==> src/rtl/pc_sequencer.sv <==
// Fetch-stage program counter: BOOT/RUN/HOLD sequencer with branch redirect and flush.
// Define PC_MISALIGN_TRAP_EN to send misaligned redirect targets to TRAP_VECTOR.
module pc_sequencer #(
  parameter logic [63:0] RESET_VECTOR = 64'h0,
  parameter logic [63:0] TRAP_VECTOR  = 64'h100
) (
  input  logic        clk,
  input  logic        reset,
  input  logic        stall,
  input  logic        br_taken,
  input  logic [63:0] br_target,
  input  logic        imem_ready,
  output logic        imem_req,
  output logic [63:0] imem_addr,
  output logic [63:0] pc_out,
  output logic        flush,
  output logic        misalign_err
);

  typedef enum logic [1:0] {
    BOOT = 2'd0,
    RUN  = 2'd1,
    HOLD = 2'd2
  } state_t;

  state_t      state;
  state_t      state_nxt;
  logic [63:0] pc;
  logic [63:0] pc_nxt;
  logic [63:0] redirect;
  logic        misalign;

`ifdef PC_MISALIGN_TRAP_EN
  assign misalign = (br_target[1:0] != 2'b00);
  assign redirect = misalign ? TRAP_VECTOR : br_target;
`else
  logic unused_trap_vector;
  assign unused_trap_vector = ^TRAP_VECTOR;
  assign misalign = 1'b0;
  assign redirect = br_target;
`endif

  always_ff @(posedge clk or negedge reset) begin
    if (!reset) begin
      state <= BOOT;
      pc    <= RESET_VECTOR;
    end else begin
      state <= state_nxt;
      pc    <= pc_nxt;
    end
  end

  // Redirect wins over stall and over an unaccepted fetch; the PC only
  // advances when the current request has been accepted.
  always_comb begin
    state_nxt    = state;
    pc_nxt       = pc;
    imem_req     = 1'b0;
    flush        = 1'b0;
    misalign_err = 1'b0;
    case (state)
      BOOT: begin
        state_nxt = RUN;
        pc_nxt    = RESET_VECTOR;
      end
      RUN, HOLD: begin
        imem_req = 1'b1;
        if (br_taken) begin
          pc_nxt       = redirect;
          flush        = 1'b1;
          misalign_err = misalign;
          state_nxt    = RUN;
        end else if (stall || !imem_ready) begin
          state_nxt = HOLD;
        end else begin
          pc_nxt    = pc + 64'd4;
          state_nxt = RUN;
        end
      end
      default: begin
        state_nxt = BOOT;
        pc_nxt    = RESET_VECTOR;
      end
    endcase
  end

  assign imem_addr = pc;
  assign pc_out    = pc;

endmodule

==> config.mk <==
export PLATFORM = asap7
export DESIGN_NAME = pc_sequencer
export DESIGN_NICKNAME = d
export VERILOG_FILES = /design/src/rtl/pc_sequencer.sv
export SDC_FILE = /design/constraint.sdc
export NUM_CORES = 1
export LEC_CHECK = 0
export BUFFER_PORTS_ARGS = -buffer_cell BUFx2_ASAP7_75t_R
export CAP_MARGIN = 20
export CORE_AREA = 2.5 2.5 14.2 14.4
export CORNER = TC
export CTS_BUF_LIST = BUFx16f_ASAP7_75t_R
export CTS_CLUSTER_DIAMETER = 10
export DETAILED_ROUTE_END_ITERATION = 10
export DIE_AREA = 0 0 16.7 16.9
export PLACE_DENSITY = 0.87
export SYNTH_ARGS = -nofsm -noshare
export SYNTH_HDL_FRONTEND = slang
export SYNTH_SLANG_ARGS = --single-unit
==> constraint.sdc <==
# times in ps, capacitances in fF
create_clock -name clk -period 1070 [get_ports clk]
set_clock_uncertainty 5 [all_clocks]
set_input_delay 107 -clock clk [delete_from_list [all_inputs] [get_ports clk]]
set_output_delay 107 -clock clk [all_outputs]
set_load 5 [all_outputs]
==> asap7_excerpts/config.mk <==
# From asap7/config.mk (excerpt)
# The design's config.mk overrides what is set with ?=.
export DONT_USE_CELLS          = *x1p*_ASAP7* *xp*_ASAP7*
export DONT_USE_CELLS          += SDF* ICG*
export MIN_ROUTING_LAYER       ?= M2
export MIN_CLK_ROUTING_LAYER   ?= M4
export MAX_ROUTING_LAYER       ?= M7
==> asap7_excerpts/tech.lef <==
# From asap7/lef/asap7_tech_1x_201209.lef (excerpt)
LAYER M2
  TYPE ROUTING ;
  DIRECTION HORIZONTAL ;
  WIDTH 0.018 ;
  PITCH 0.045 0.036 ;
END M2
LAYER M3
  TYPE ROUTING ;
  DIRECTION VERTICAL ;
  PITCH 0.036 ;
  WIDTH 0.018 ;
END M3
LAYER M4
  TYPE ROUTING ;
  DIRECTION HORIZONTAL ;
  PITCH 0.048 ;
  WIDTH 0.024 ;
END M4
LAYER M5
  TYPE ROUTING ;
  DIRECTION VERTICAL ;
  PITCH 0.048 ;
  WIDTH 0.024 ;
END M5
LAYER M6
  TYPE ROUTING ;
  DIRECTION HORIZONTAL ;
  PITCH 0.064 ;
  WIDTH 0.032 ;
END M6
LAYER M7
  TYPE ROUTING ;
  DIRECTION VERTICAL ;
  PITCH 0.064 ;
  WIDTH 0.032 ;
  TYPE ROUTING ;
  DIRECTION VERTICAL ;
END M7
# From asap7/lef/asap7sc7p5t_28_R_1x_220121a.lef (excerpt)
SITE asap7sc7p5t
  CLASS CORE ;
  SIZE 0.054 BY 0.270 ;
END asap7sc7p5t
==> asap7_excerpts/setRC.tcl <==
# From asap7/setRC.tcl (excerpt)
# kohm/um and fF/um, for estimates until the routed wires are extracted.
set_layer_rc -layer M2 -resistance 4.62311E-02 -capacitance 1.84542E-01
set_layer_rc -layer M3 -resistance 3.63251E-02 -capacitance 1.53955E-01
set_layer_rc -layer M4 -resistance 2.03083E-02 -capacitance 1.89434E-01
set_layer_rc -layer M5 -resistance 1.93005E-02 -capacitance 1.71593E-01
set_layer_rc -layer M6 -resistance 1.18619E-02 -capacitance 1.76146E-01
set_layer_rc -layer M7 -resistance 1.25311E-02 -capacitance 1.47030E-01
set_wire_rc -signal -resistance 3.23151E-02 -capacitance 1.73323E-01
set_wire_rc -clock -resistance 5.13971E-02 -capacitance 1.44549E-01
==> asap7_excerpts/cells.lib <==
/* Excerpt of the cell library that the flow read, with its values unchanged. Cells: for some kinds
   of gate, the type with the most total area after synthesis of run 1. Some cells of the worst
   setup path after synthesis of run 1 are included. Some of that path's arcs have their delay
   table, with only the index points near the path's slews and loads. All files have the units and
   conditions of the first. Everything else is left out. */
/* asap7/lib/NLDM/asap7sc7p5t_AO_RVT_TT_nldm_211120.lib.gz */
library (asap7sc7p5t_AO_RVT_TT_nldm_211120) {
  delay_model : table_lookup;
  capacitive_load_unit (1,ff);
  leakage_power_unit : "1pW";
  time_unit : "1ps";
  voltage_unit : "1V";
  nom_temperature : 25;
  nom_voltage : 0.7;
  operating_conditions (PVT_0P7V_25C) {
    process : 1;
    temperature : 25;
    voltage : 0.7;
  }
  lu_table_template (delay_template_7x7_x1) {
    variable_1 : input_net_transition;
    variable_2 : total_output_net_capacitance;
  }
  cell (AO21x1_ASAP7_75t_R) {
    area : 0.08748;
    leakage_power () {
      value : 121.333;
    }
    pin (Y) {
      direction : output;
      function : "(A1 * A2) + (B)";
      max_capacitance : 46.08;
      timing () {
        related_pin : "A2";
        timing_sense : positive_unate;
        timing_type : combinational;
        cell_fall (delay_template_7x7_x1) {
          index_1 ("10, 20, 40");
          index_2 ("0.72, 1.44, 2.88");
          values ( \
            "20.3209, 23.341, 28.467", \
            "23.3386, 26.3504, 31.5679", \
            "28.2761, 31.4172, 36.8163" \
          );
        }
      }
    }
    pin (A1) {
      direction : input;
      capacitance : 0.556025;
      rise_capacitance : 0.556025;
      fall_capacitance : 0.547479;
    }
    pin (A2) {
      direction : input;
      capacitance : 0.57002;
      rise_capacitance : 0.57002;
      fall_capacitance : 0.56961;
    }
    pin (B) {
      direction : input;
      capacitance : 0.570737;
      rise_capacitance : 0.56451;
      fall_capacitance : 0.570737;
    }
  }
}
/* asap7/lib/NLDM/asap7sc7p5t_INVBUF_RVT_TT_nldm_220122.lib.gz */
library (asap7sc7p5t_INVBUF_RVT_TT_nldm_211120) {
  lu_table_template (delay_template_7x7_x1) {
    variable_1 : input_net_transition;
    variable_2 : total_output_net_capacitance;
  }
  cell (BUFx2_ASAP7_75t_R) {
    area : 0.0729;
    leakage_power () {
      value : 136.426;
    }
    pin (Y) {
      direction : output;
      function : "A";
      max_capacitance : 92.16;
      timing () {
        related_pin : "A";
        timing_sense : positive_unate;
        timing_type : combinational;
        cell_fall (delay_template_7x7_x1) {
          index_1 ("20, 40, 80");
          index_2 ("5.76, 11.52");
          values ( \
            "32.0155, 41.7962", \
            "38.7057, 48.4234", \
            "48.1008, 57.9234" \
          );
        }
      }
    }
    pin (A) {
      direction : input;
      capacitance : 0.534279;
      rise_capacitance : 0.534279;
      fall_capacitance : 0.53423;
    }
  }
}
/* asap7/lib/NLDM/asap7sc7p5t_SEQ_RVT_TT_nldm_220123.lib */
library (asap7sc7p5t_SEQ_RVT_TT_nldm_220123) {
  lu_table_template (delay_template_7x7) {
    variable_1 : input_net_transition;
    variable_2 : total_output_net_capacitance;
  }
  cell (DFFASRHQNx1_ASAP7_75t_R) {
    area : 0.37908;
    leakage_power () {
      value : 288.555;
    }
    pin (QN) {
      direction : output;
      function : "IQN";
      max_capacitance : 46.08;
      timing () {
        related_pin : "CLK";
        timing_sense : non_unate;
        timing_type : rising_edge;
        cell_fall (delay_template_7x7) {
          index_1 ("5, 10, 20");
          index_2 ("2.88, 5.76");
          values ( \
            "67.2161, 80.6453", \
            "68.9454, 82.3745", \
            "72.3062, 85.7377" \
          );
        }
      }
    }
    pin (CLK) {
      direction : input;
      capacitance : 0.462899;
      rise_capacitance : 0.462899;
      fall_capacitance : 0.461096;
    }
    pin (D) {
      direction : input;
      capacitance : 0.561679;
      rise_capacitance : 0.561679;
      fall_capacitance : 0.558755;
    }
    pin (RESETN) {
      direction : input;
      capacitance : 0.73979;
      rise_capacitance : 0.73979;
      fall_capacitance : 0.737324;
    }
    pin (SETN) {
      direction : input;
      capacitance : 1.07945;
      rise_capacitance : 1.07724;
      fall_capacitance : 1.07945;
    }
    ff (IQN,IQNN) {
      clear : "!SETN";
      clocked_on : "CLK";
      next_state : "!D";
      preset : "!RESETN";
    }
  }
}
/* asap7/lib/NLDM/asap7sc7p5t_SIMPLE_RVT_TT_nldm_211120.lib.gz */
library (asap7sc7p5t_SIMPLE_RVT_TT_nldm_211120) {
  lu_table_template (delay_template_7x7_x1) {
    variable_1 : input_net_transition;
    variable_2 : total_output_net_capacitance;
  }
  cell (NAND2x1_ASAP7_75t_R) {
    area : 0.08748;
    leakage_power () {
      value : 91.2355;
    }
    pin (Y) {
      direction : output;
      function : "(!A) + (!B)";
      max_capacitance : 46.08;
    }
    pin (A) {
      direction : input;
      capacitance : 0.990183;
      rise_capacitance : 0.990183;
      fall_capacitance : 0.953971;
    }
    pin (B) {
      direction : input;
      capacitance : 0.990331;
      rise_capacitance : 0.988843;
      fall_capacitance : 0.990331;
    }
  }
  cell (OR4x1_ASAP7_75t_R) {
    area : 0.10206;
    leakage_power () {
      value : 88.8269;
    }
    pin (Y) {
      direction : output;
      function : "(A) + (B) + (C) + (D)";
      max_capacitance : 46.08;
      timing () {
        related_pin : "D";
        timing_sense : positive_unate;
        timing_type : combinational;
        cell_fall (delay_template_7x7_x1) {
          index_1 ("20, 40");
          index_2 ("0.72, 1.44");
          values ( \
            "39.549, 43.6281", \
            "42.9612, 47.0284" \
          );
        }
      }
    }
    pin (A) {
      direction : input;
      capacitance : 0.596175;
      rise_capacitance : 0.596175;
      fall_capacitance : 0.592498;
    }
    pin (B) {
      direction : input;
      capacitance : 0.551855;
      rise_capacitance : 0.541074;
      fall_capacitance : 0.551855;
    }
    pin (C) {
      direction : input;
      capacitance : 0.547777;
      rise_capacitance : 0.537029;
      fall_capacitance : 0.547777;
    }
    pin (D) {
      direction : input;
      capacitance : 0.567232;
      rise_capacitance : 0.554792;
      fall_capacitance : 0.567232;
    }
  }
}
Word-level counts from Yosys, hierarchy flattened
Cells that the tools add are included.
{"block": "word_totals", "in_bits": 69, "mem_bits_ro": 0, "n_memories": 0, "ff_bits": 66, "out_inout_bits": 131, "latchBits": 0, "mem_bits_rw": 0}
{"block": "op_classes", "n_mul": 0, "bitwise_logic": 0, "reduce_logical": 4, "magnitude_cmp": 0, "addsub": 1, "n_eq_ne": 3, "muxes": 9, "shift": 0, "n_div": 0}
{"op": "$mux 64", "n": 3}
{"op": "$add 64x3->64 const B", "n": 1}
{"op": "$mux 2", "n": 2}
{"op": "$pmux 2 s2", "n": 1}
{"op": "$mux 1", "n": 3}
{"op": "$ne 3x3->1 const B", "n": 1}
{"op": "$eq 2x1->1 const B", "n": 1}
{"op": "$eq 2x2->1 const B", "n": 1}
{"op": "$logic_not 2->1", "n": 1}
{"op": "$reduce_or 2->1", "n": 1}
{"op": "$logic_not 1->1", "n": 1}
{"op": "$logic_or 1x1->1", "n": 1}

Depth between registers and ports, before layout
Gate-level depths: netlist of run 1.
{"block": "depth", "ltp_word": 5, "ltp_mapped": 8}

Worst setup path after synthesis of run 1
No wires, ideal clock.
{"block": "synth_timing", "path_kind": "reg2reg", "from": "register pc[5], in the netlist imem_addr[5]", "to": "register pc[29], in the netlist imem_addr[29]", "stages_incl_launch_ff": 8, "slack_ps": 706.0, "arrival_ps": 330.4, "required_ps": 1036.4, "setup_ps": 28.6, "cell_sequence": "DFFASRHQNx1 -> OR5x1 -> OR3x1 -> OR3x1 -> BUFx2 -> OR4x1 -> AO21x1 -> AOI22x1"}
{"block": "synth_via", "elab_chain_cells": 4}
{"element": "start: declaration", "line_no": "28", "text": "logic [63:0] pc;"}
{"element": "start signal: assignment", "line_no": "49", "text": "pc <= pc_nxt;"}
{"element": "$add 64x3->64", "line_no": "76", "text": "pc_nxt = pc + 64'd4;"}
{"element": "$mux 64", "line_no": "73", "text": "end else if (stall || !imem_ready) begin"}
{"element": "$mux 64", "line_no": "68", "text": "if (br_taken) begin"}
{"element": "$mux 64", "line_no": "61", "text": "case (state)"}
Every way passes these cells. The select of a mux whose other input is x is not followed.
A chain may end at the register's enable or synchronous reset.

Worst setup path in the final report of run 1
{"block": "layout_timing", "from": "input br_taken", "to": "register pc[58], in the netlist imem_addr[58]"}
{"block": "layout_via", "elab_chain_cells": 2}
{"element": "start: declaration", "line_no": "10", "text": "input logic br_taken,"}
{"element": "$mux 64", "line_no": "68"}
{"element": "$mux 64", "line_no": "61"}
Parallel ways exist; a longest one is shown, timed or not.

The excerpt's cells in the synthesized netlist of run 1
{"cell": "DFFASRHQNx1", "n": 66, "total_area_um2": 25.019}
{"cell": "BUFx2", "n": 96, "total_area_um2": 6.998}
{"cell": "NAND2x1", "n": 52, "total_area_um2": 4.549}
{"cell": "OR4x1", "n": 43, "total_area_um2": 4.389}
{"cell": "AO21x1", "n": 48, "total_area_um2": 4.199}
{"cell": "types not in the excerpt (28)", "n": 321, "total_area_um2": 30.297}
{"cell": "all cells", "n": 626, "total_area_um2": 75.452}

Cell delays on the worst setup path before layout of run 1
No wires, ideal clock.
{"block": "synth_launch", "path_kind": "reg2reg", "launch_clock_arrival_ps": 0.0}
{"cell": "DFFASRHQNx1", "pins": "CLK -> QN", "edge_in_out": "rise -> fall", "input_slew_ps": 0.0, "fanout": 5, "output_load_fF": 3.58, "cell_delay_ps": 68.7, "out_arrival_ps": 68.7}
{"cell": "OR5x1", "pins": "D -> Y", "edge_in_out": "fall -> fall", "input_slew_ps": 42.6, "fanout": 5, "output_load_fF": 2.90, "cell_delay_ps": 63.6, "out_arrival_ps": 132.4}
{"cell": "OR3x1", "pins": "A -> Y", "edge_in_out": "fall -> fall", "input_slew_ps": 31.8, "fanout": 5, "output_load_fF": 2.79, "cell_delay_ps": 42.1, "out_arrival_ps": 174.5}
{"cell": "OR3x1", "pins": "B -> Y", "edge_in_out": "fall -> fall", "input_slew_ps": 25.8, "fanout": 5, "output_load_fF": 3.14, "cell_delay_ps": 42.7, "out_arrival_ps": 217.2}
{"cell": "BUFx2", "pins": "A -> Y", "edge_in_out": "fall -> fall", "input_slew_ps": 28.5, "fanout": 10, "output_load_fF": 6.97, "cell_delay_ps": 36.9, "out_arrival_ps": 254.1}
{"cell": "OR4x1", "pins": "D -> Y", "edge_in_out": "fall -> fall", "input_slew_ps": 27.9, "fanout": 1, "output_load_fF": 0.57, "cell_delay_ps": 40.0, "out_arrival_ps": 294.1}
{"cell": "AO21x1", "pins": "A2 -> Y", "edge_in_out": "fall -> fall", "input_slew_ps": 13.4, "fanout": 1, "output_load_fF": 0.98, "cell_delay_ps": 22.4, "out_arrival_ps": 316.6}
{"cell": "AOI22x1", "pins": "B1 -> Y", "edge_in_out": "fall -> rise", "input_slew_ps": 11.8, "fanout": 1, "output_load_fF": 0.56, "cell_delay_ps": 13.8, "out_arrival_ps": 330.4}
{"block": "synth_capture", "arrival_ps": 330.4, "required_ps": 1036.4, "slack_ps": 706.0}

==> results.cfg, run 1 <==
[critical_path]
cp_max_fo = 53
cp_data_arrival_time_ps = 740
crit_required_ps = 1091
crit_path_end_kind = register
startpoint_type = primary input
crit_type = in -> reg

[die]
die_w_um = 16.70
num_io_pins = 200
coreArea_um2 = 134.8
dieArea_um2 = 282.2
placementRows = 43
start_util = 0.5598
fp.dieH_um = 16.90

[detailed_routing]
dr.pass1.iters = 4
drt-vias-per-instance = 7.794
num_vias = 6983
avgRoutedWirePerCell_um = 2.625
drt_iter0_drc = 192
antenna_left = 0
drc = 0
routed_wl_um = 2352

[timing]
drv_slew = 0
period_needed_ps = 719.0
tns_ps = 0
fmax_mhz = 1391
finalCritPeriodShare = 0.6720
finalSetupViolCount = 0
hold_viol_final = 0
worst-slew-pin-transition_ps = 264.7
rsz0062_at_grt = false
maxSlewHeadroom = 0.1730

[global_route]
grt_pass1_vias = 6300
grt_pass1_wl_um = 3510
grt.total_usage = 0.09691
grt_max_degree = 67
globalRouteOverflowTotal = 0

[hold_path]
holdCritPathClass = reg -> reg

[synthesis]
yosysSeqAreaShare = 0.3316
synthCells = 626
syn_avg_cell_area_um2 = 0.1205
ys.flop_type = DFFASRHQNx1
ys_async_sr_fraction = 1.000
syn-cell-area_um2 = 75.45
synth_warnings = 1
synth_cell_types = 33
ys_seq_elements = 66

[final_layout]
fin_nets = 874
fill_cells = 714
area_growth_syn_to_layout_pct = 21.33
regArea_um2 = 25.02
diodes = 0
layoutNonFillerInstCount = 896
layout-drive-gt1-share = 0.3691
multi_input_area_um2 = 39.96

[flow_run]
maxCapViolCount = 0

[clocking]
ctsRootBufferMaster = BUFx16f
postCtsHoldBufs = 0
clk_pin_slew_ps = 10
cts_max_path_buffers = 2
tritoncts = built
clock_latency_ps = 48
cts.sinks = 66
postCtsSetupBuffers = 0
cts-buffers-inserted = 9
h-tree-depth = 3
cts_resized = 0

[power]
leakage_nw = 68.69
ir_drop_v = 0.001803
p_per_area_mw_per_mm2 = 4596

[placed_design]
io_buffers = 198
hpwl_um = 1819
gp_congestion = 0.5692
dp.cells = 880

[status]
status = complete, no violations
-- sequential cells by signal (all words and copies together) (netlist names) --
signal / flops
imem_addr: 64
state: 2
-- layout make-up --
| class | count | area share |
|---|---|---|
| inverters | 74 | 0.03552 |
| clock buffers | 9 | 0.03153 |
| clock inverters | 7 | 0.004141 |
| repair buffers | 200 | 0.1596 |
| tie cells | 67 | 0.03201 |
| flip-flops and latches | 66 | 0.2733 |
| multi-input cells | 387 | 0.4365 |
| well taps | 86 | 0.02739 |
-- critical path: stages --
cell     delay [ps]
BUFx2            47
INVx1            61
AND2x2          109
NAND2x1         157
INVx2           127
OR4x1            71
NOR2x1           12
OA21x2           22
-- metrics by stage --
step           utilization  instance area [µm²]  total power, mW  hold slack (ps)  setup slack (ps)
5_1_grt             0.6792                91.55           0.4332            63.50             328.7
6_report            0.6792                91.55           0.4207            60.59             351.0
3_3_place_gp        0.6549                88.28           0.3258            59.70             337.2
2_1_floorplan            -                78.29           0.2843            56.11             706.0
4_1_cts             0.6792                91.55           0.4208            60.94             368.6
3_5_place_dp        0.6549                88.28           0.3289            61.08             323.9
-- layout by cell type (no fill, tap or decap), drive strengths merged, types with 13 or more instances in the layout --
cell / instances
AOI22: 14
AO32: 14
AOI21: 17
TIEHI: 66
OR5: 15
NAND2: 52
OR4: 43
OA21: 30
BUF: 209
DFFASRHQN: 66
NOR2: 17
AO21: 48
OA211: 13
OR3: 46
INV: 81
OR2: 14
-- synth_stat cells, types with 12 or more instances --
master | n | area [µm²]
AND2x2 | 12 | 1.050
AO21x1 | 48 | 4.199
AO32x1 | 14 | 1.633
AOI21x1 | 17 | 1.983
AOI22x1 | 14 | 2.041
BUFx2 | 96 | 6.998
DFFASRHQNx1 | 66 | 25.02
INVx1 | 74 | 3.237
NAND2x1 | 52 | 4.549
NOR2x1 | 17 | 1.487
OA211x2 | 13 | 1.516
OA21x2 | 30 | 3.062
OR2x2 | 14 | 1.225
OR3x1 | 46 | 4.024
OR4x1 | 43 | 4.389
OR5x1 | 15 | 1.750
-- per-layer routing --
layer	GRT usage	routed length [µm]	up-vias	share of wire
M1	-	-	2451	-
M2	0.1859	647	3581	0.28
M3	0.1872	1071	790	0.46
M4	0.05707	449	153	0.19
M5	0.04639	181	8	0.077
M6	0	1	0	0.00043
M7	0	0	-	0
-- cells by family (layout without fill, tap and decap cells) --
family                   count (synthesis)  count (layout)  share of synthesized area
AO/OA/AOI/OAI                          167             167                     0.2518
other                                    2              67                   0.001159
AND/OR/NAND/NOR                        211             211                     0.2591
XOR/XNOR                                 8               8                    0.01700
adder cells (fa/ha/maj)                  1               1                   0.001739
flip-flops                              66              66                     0.3316
buffers and inverters                  171             290                     0.1376
-- where the power goes --
group          internal, mW  switching, mW  leakage, nW  total (mW)
sequential           0.0810         0.0254         10.1       0.106
combinational        0.0792          0.143         53.7       0.222
clock                0.0589         0.0330         4.91      0.0918
-- path summary, 6_finish.rpt --
kind,depth (start not counted),from,slack (ps),endpoint
max in group asynchronous,2,reset,904,imem_addr[13]
min in group asynchronous,2,reset,102,imem_addr[41]
min reg2reg,1,imem_addr[18],61,imem_addr[18]
max reg2reg,8,state[0],362,imem_addr[58]
min,1,imem_addr[18],61,imem_addr[18]
max,8,br_taken,351,imem_addr[58]
No activity file was read; power rests on OpenSTA's default activity.
==> run 2: changes to the inputs <==
--- a/config.mk
+++ b/config.mk
@@ -7,13 +7,13 @@
 export LEC_CHECK = 0
 export BUFFER_PORTS_ARGS = -buffer_cell BUFx2_ASAP7_75t_R
 export CAP_MARGIN = 20
-export CORE_AREA = 2.5 2.5 14.2 14.4
+export CORE_AREA = 2.5 2.5 15.2 15.4
 export CORNER = TC
 export CTS_BUF_LIST = BUFx16f_ASAP7_75t_R
 export CTS_CLUSTER_DIAMETER = 10
 export DETAILED_ROUTE_END_ITERATION = 10
-export DIE_AREA = 0 0 16.7 16.9
-export PLACE_DENSITY = 0.87
+export DIE_AREA = 0 0 17.7 17.9
+export PLACE_DENSITY = 0.79
 export SYNTH_ARGS = -nofsm -noshare
 export SYNTH_HDL_FRONTEND = slang
 export SYNTH_SLANG_ARGS = --single-unit
==> constraint.sdc (replaced) <==
# times in ps, capacitances in fF
create_clock -name clk -period 660 [get_ports clk]
set_clock_uncertainty 5 [all_clocks]
set_input_delay 66 -clock clk [delete_from_list [all_inputs] [get_ports clk]]
set_output_delay 66 -clock clk [all_outputs]
set_load 5 [all_outputs]
==> run 2 against run 1 <==
  * Wire length is 0.38% higher
  * Sequential power is 63% higher
  * Largest cell class unchanged
  * Via count is 1.5% lower
  * Setup slack worse by 170 ps
  * Critical endpoint is now flush
  * Combinational power is 62% higher
  * Core utilization is 10 points lower
  * Clock power is 61% higher
  * Cell area is 0.59% higher
==> results.cfg, run 2 (synthesis gave the netlist of run 1 again) <==
[clocking]
postCtsSetupBuffers = 0
clk_pin_slew_ps = 10
ctsRootBufferMaster = BUFx16f
postCtsHoldBufs = 0
cts-buffers-inserted = 9
cts.sinks = 66
cts_resized = 0
clock_latency_ps = 48
h-tree-depth = 3
cts_max_path_buffers = 2
tritoncts = built

[final_layout]
mostFrequentLayoutCell = BUFx2
fill_cells = 897
diodes = 0
largest_reg_flops = 64
layout-drive-gt1-share = 0.3690
fin_nets = 877
area_growth_syn_to_layout_pct = 22.05
fin_area_um2 = 92.09
final_cell_mix = BUFx2 (198), INVx1 (77), DFFASRHQNx1 (66), TIEHIx1 (66), NAND2x1 (52)

[critical_path]
cp_num_buf_inv = 3
cp_data_arrival_time_ps = 407
startpoint_type = register
slowest_stage = AND2x2
cp_cell_sequence = XNOR2x2 > INVx1 > AND2x2 > BUFx6f > BUFx2
crit_type = reg -> out
critPathMaxStageDelay_ps = 86
crit_path_end_kind = output pin
critPathTopFamily = buffers and inverters
crit_required_ps = 589
cp_max_fo = 35

[power]
leakage_nw = 69.16
p_per_area_mw_per_mm2 = 7389
ir_drop_v = 0.002096

[die]
coreArea_um2 = 160.4
die_w_um = 17.70
fp.dieH_um = 17.90
placementRows = 47
num_io_pins = 200
start_util = 0.4705
dieArea_um2 = 316.8

[detailed_routing]
drt-vias-per-instance = 7.587
num_vias = 6881
routed_wl_um = 2361
wl_m2_um = 732
dr_wl_m4_um = 393
drc = 0
dr.pass1.iters = 4
antenna_left = 0
avgRoutedWirePerCell_um = 2.603
drt_iter0_drc = 223
wl_m3_um = 1045

[placed_design]
hpwl_um = 1823
placed_cell_area_um2 = 88.84
gp_congestion = 0.5780
io_buffers = 198

[status]
status = complete, no violations

[global_route]
globalRouteOverflowTotal = 0
grt_max_degree = 67
grt_pass1_wl_um = 3518
grt.total_usage = 0.08715
grt_pass1_vias = 6224

[timing]
hold_viol_final = 0
drv_slew = 0
tns_ps = 0
worst-slew-pin-transition_ps = 263.5
finalSetupViolCount = 0
fmax_mhz = 2092
period_needed_ps = 477.9
finalCritPeriodShare = 0.7241
rsz0062_at_grt = false
maxSlewHeadroom = 0.1764
hold_ws_ps = 40.53

[flow_run]
maxCapViolCount = 0

[hold_path]
holdCritPathClass = in -> reg
run 2: changes by cell type in the layout (fill, tap and decap cells not counted), sizes merged:
cell	previous run	this run
BUF	209	212
run 2: layer usage:
metal / part of all wire / GRT usage
M7: 0 / 0
M3: 0.44 / 0.1601
M4: 0.17 / 0.05025
M6: 0.0021 / 0
M5: 0.078 / 0.04463
M2: 0.31 / 0.1751
run 2: cell type report:
class | instances | area (µm²) | share of cell area
multi-input cells | 387 | 39.96 | 0.4340
tie cells | 67 | 2.931 | 0.03182
inverters | 74 | 3.251 | 0.03531
clock inverters | 7 | 0.3645 | 0.003958
well taps | 94 | 2.741 | 0.02977
repair buffers | 203 | 14.93 | 0.1621
clock buffers | 9 | 2.887 | 0.03135
flip-flops and latches | 66 | 25.02 | 0.2717
run 2: worst paths after layout:
path	cells after the start	end	slack (ps)	start
max reg2reg	6	imem_addr[49]	218	imem_addr[5]
max in group asynchronous	2	imem_addr[0]	524	reset
min reg2reg	1	imem_addr[18]	59	imem_addr[18]
min	3	imem_addr[62]	41	br_target[62]
min in group asynchronous	2	imem_addr[41]	47	reset
max	5	flush	182	state[0]
run 2: worst reg2reg max path: stages, from the launching register on:
cell,delay [ps]
DFFASRHQNx1,75
OR5x1,69
OR3x1,70
OR3x1,86
OR3x1,65
OR4x1,45
AND3x1,20
run 2: through the flow:
step                utilization  worst slack [ps]  std cells  total power [mW]
floorplan                     -             296.0        691            0.4608
CTS                      0.5743             177.5        907            0.6823
detailed placement       0.5540             223.6        891            0.5338
finish                   0.5743             182.1        907            0.6804
global placement         0.5540             228.9        891            0.5311
global route             0.5743             166.6        907            0.7032
run 2: power by group:
part,internal [mW],switching (mW),leakage [nW]
clock network,0.0954,0.0528,4.89
registers,0.131,0.0414,10.1
logic,0.129,0.231,54.2
total,0.355,0.325,69.2
==> run 3: changes to the inputs <==
==> config.mk (replaced) <==
export PLATFORM = asap7
export DESIGN_NAME = pc_sequencer
export DESIGN_NICKNAME = d
export VERILOG_FILES = /design/src/rtl/pc_sequencer.sv
export SDC_FILE = /design/constraint.sdc
export NUM_CORES = 1
export LEC_CHECK = 0
export ABC_AREA = 1
export BUFFER_PORTS_ARGS = -buffer_cell BUFx2_ASAP7_75t_R
export CAP_MARGIN = 20
export CORE_AREA = 2.5 2.5 15.6 15.8
export CORNER = TC
export CTS_BUF_LIST = BUFx16f_ASAP7_75t_R
export CTS_CLUSTER_DIAMETER = 10
export DETAILED_ROUTE_END_ITERATION = 10
export DIE_AREA = 0 0 18.1 18.3
export PLACE_DENSITY = 0.83
export SYNTH_ARGS = -nofsm -noshare
export SYNTH_HDL_FRONTEND = slang
export SYNTH_SLANG_ARGS = --single-unit
==> constraint.sdc (replaced) <==
# times in ps, capacitances in fF
create_clock -name clk -period 500 [get_ports clk]
set_clock_uncertainty 5 [all_clocks]
set_input_delay 50 -clock clk [delete_from_list [all_inputs] [get_ports clk]]
set_output_delay 50 -clock clk [all_outputs]
set_load 5 [all_outputs]
==> run 3 against run 2 <==
  * Core utilization rose by 7.6 points
  * Setup slack got worse by 24 ps
  * Wire length rose by 13%
  * Cell area rose by 19%
  * Final cell count rose by 23%
  * Die area rose by 4.5%
  * Register-to-register slack got worse by 55 ps
  * Via count rose by 12%
  * Clock-buffer cell count did not move
  * Worst hold slack got worse by 20 ps
==> results.cfg, run 3 <==
[die]
placementRows = 48
die_w_um = 18.10
start_util = 0.5488
coreArea_um2 = 168.7
fp.dieH_um = 18.30
num_io_pins = 200
dieArea_um2 = 331.2

[clocking]
postCtsSetupBuffers = 0
tritoncts = built
postCtsHoldBufs = 0
cts_resized = 0
cts.sinks = 66
h-tree-depth = 3
ctsRootBufferMaster = BUFx16f
clk_pin_slew_ps = 10
cts-buffers-inserted = 9
clock_latency_ps = 48
cts_max_path_buffers = 2

[critical_path]
cp_data_arrival_time_ps = 286
crit_type = reg -> out
cp_max_fo = 17
rr_worst_depth = 6
crit_required_ps = 445
startpoint_type = register
crit_path_end_kind = output pin

[timing]
finalSetupViolCount = 0
period_needed_ps = 341.4
rsz0062_at_grt = false
tns_ps = 0
worst-slew-pin-transition_ps = 208.7
maxSlewHeadroom = 0.3478
hold_viol_final = 0
finalCritPeriodShare = 0.6829
fmax_mhz = 2929
drv_slew = 0

[synthesis]
ys_top_cells_by_count = NOR2x1 (149), NAND2x1 (147), INVx1 (91)
synth_top_area_frac = 0.2703
yosysTopAreaCell = DFFASRHQNx1
yosysSeqAreaShare = 0.2703
ys.flop_type = DFFASRHQNx1
synthCells = 830
synthTopCellsByArea = DFFASRHQNx1 (27%), NOR2x1 (14%), NAND2x1 (14%)
synthMostInstantiatedCell = NOR2x1
synth_warnings = 1
ys_seq_elements = 66
synth_cell_types = 31
syn-cell-area_um2 = 92.57
syn_avg_cell_area_um2 = 0.1115
ys_async_sr_fraction = 1.000

[flow_run]
maxCapViolCount = 0

[placed_design]
dp.cells = 1104
gp_congestion = 0.6252
io_buffers = 198
hpwl_um = 2241

[global_route]
grt_max_degree = 96
grt.total_usage = 0.09694
use_m4 = 0.05824
grt_pass1_vias = 7246
grt_pass1_wl_um = 4024
top_usage_layer = M3
m2_usage = 0.1846
gr-usage-m3 = 0.1926
globalRouteOverflowTotal = 0

[final_layout]
diodes = 0
final_cell_mix = BUFx2 (198), NOR2x1 (149), NAND2x1 (147)
largest_reg_flops = 64
mostFrequentLayoutCell = BUFx2
layout-drive-gt1-share = 0.2903
layoutNonFillerInstCount = 1119
fin_nets = 1088
area_growth_syn_to_layout_pct = 18.57

[hold_path]
holdCritPathClass = in -> reg
hold-path-cell-count = 2

[detailed_routing]
dr.pass1.iters = 4
num_vias = 7683
drc = 0
drt-vias-per-instance = 6.866
routed_wl_um = 2677
antenna_left = 0
drt_iter0_drc = 146
wl_m3_um = 1274
dr_wl_m4_um = 454
wl_m2_um = 775
avgRoutedWirePerCell_um = 2.392

[status]
status = complete, no violations

[power]
p_per_area_mw_per_mm2 = 11560
leakage_nw = 76.63
ir_drop_v = 0.002997
run 3: cell types whose count changed after synthesis, moves of 11 or more:
cell     change
OR3x1       -40
OR2x2       -14
OAI21x1     +17
OA21x2      -22
OR4x1       -41
AND2x2      +40
OA211x2     -11
AOI21x1     +69
NOR2x1     +132
INVx1       +17
NAND2x1     +95
OR5x1       -15
run 3: report_power, final:
part,switching [mW],total (mW),internal [mW],leakage (nW)
clock network,0.0715,0.197,0.126,4.91
registers,0.0987,0.326,0.228,10.9
logic,0.496,0.745,0.249,60.9
run 3: worst paths after layout:
check	startpoint	end	slack [ps]
worst max-delay path	state[1]	flush	159
worst min-delay path	br_target[0]	imem_addr[0]	20
worst max register to register	state[1]	imem_addr[21]	163
worst min register to register	imem_addr[0]	imem_addr[0]	66
max in group asynchronous	reset	imem_addr[28]	332
min in group asynchronous	reset	imem_addr[58]	30
run 3: kinds of logic (layout without fill, tap and decap cells):
| family | Yosys count | in the layout | share of synthesized area |
|---|---|---|---|
| and+or+nand+nor | 379 | 379 | 0.3687 |
| DFF | 66 | 66 | 0.2703 |
| buffers and inverters | 184 | 312 | 0.1173 |
| adders and majority gates | 1 | 1 | 0.001418 |
| xor gates and xnor gates | 1 | 1 | 0.001733 |
| other | 2 | 67 | 0.0009450 |
| AOI/OAI and AO/OA | 197 | 197 | 0.2396 |
run 3: worst max-delay path: stages (launching register included):
cell and delay (ps):
DFFASRHQNx1 63, XNOR2x2 47, NOR2x1 68, BUFx2 52
run 3: metrics by stage:
| stage | area, µm² | total power, mW | utilization | hold WS [ps] | worst slack [ps] |
|---|---|---|---|---|---|
| after floorplan | 95.41 | 0.9260 | - | 23.84 | 215.3 |
| after global placement | 106.5 | 1.070 | 0.6316 | 65.90 | 171.4 |
| after detailed placement | 106.5 | 1.078 | 0.6316 | 67.05 | 169.1 |
| after CTS | 109.8 | 1.275 | 0.6508 | 17.86 | 157.5 |
| after global routing | 109.8 | 1.314 | 0.6508 | 18.52 | 147.4 |
| final | 109.8 | 1.269 | 0.6508 | 20.31 | 158.6 |
run 3: layout make-up:
type                       count  area, µm²
timing repair buffer         204      15.08
fill                         966      58.90
inverter                      93      4.097
sequential                    66      25.02
tie                           67      2.931
clock buffer                   9      2.887
clock inverter                 6     0.3499
tap                           96      2.799
multi-input combinational    578      56.60
run 3: routing by layer:
layer	share of wire	vias to the layer above
M7	0	-
M6	0	0
M5	0.065	2
M4	0.17	145
M3	0.48	638
M2	0.29	4017
M1	-	2881
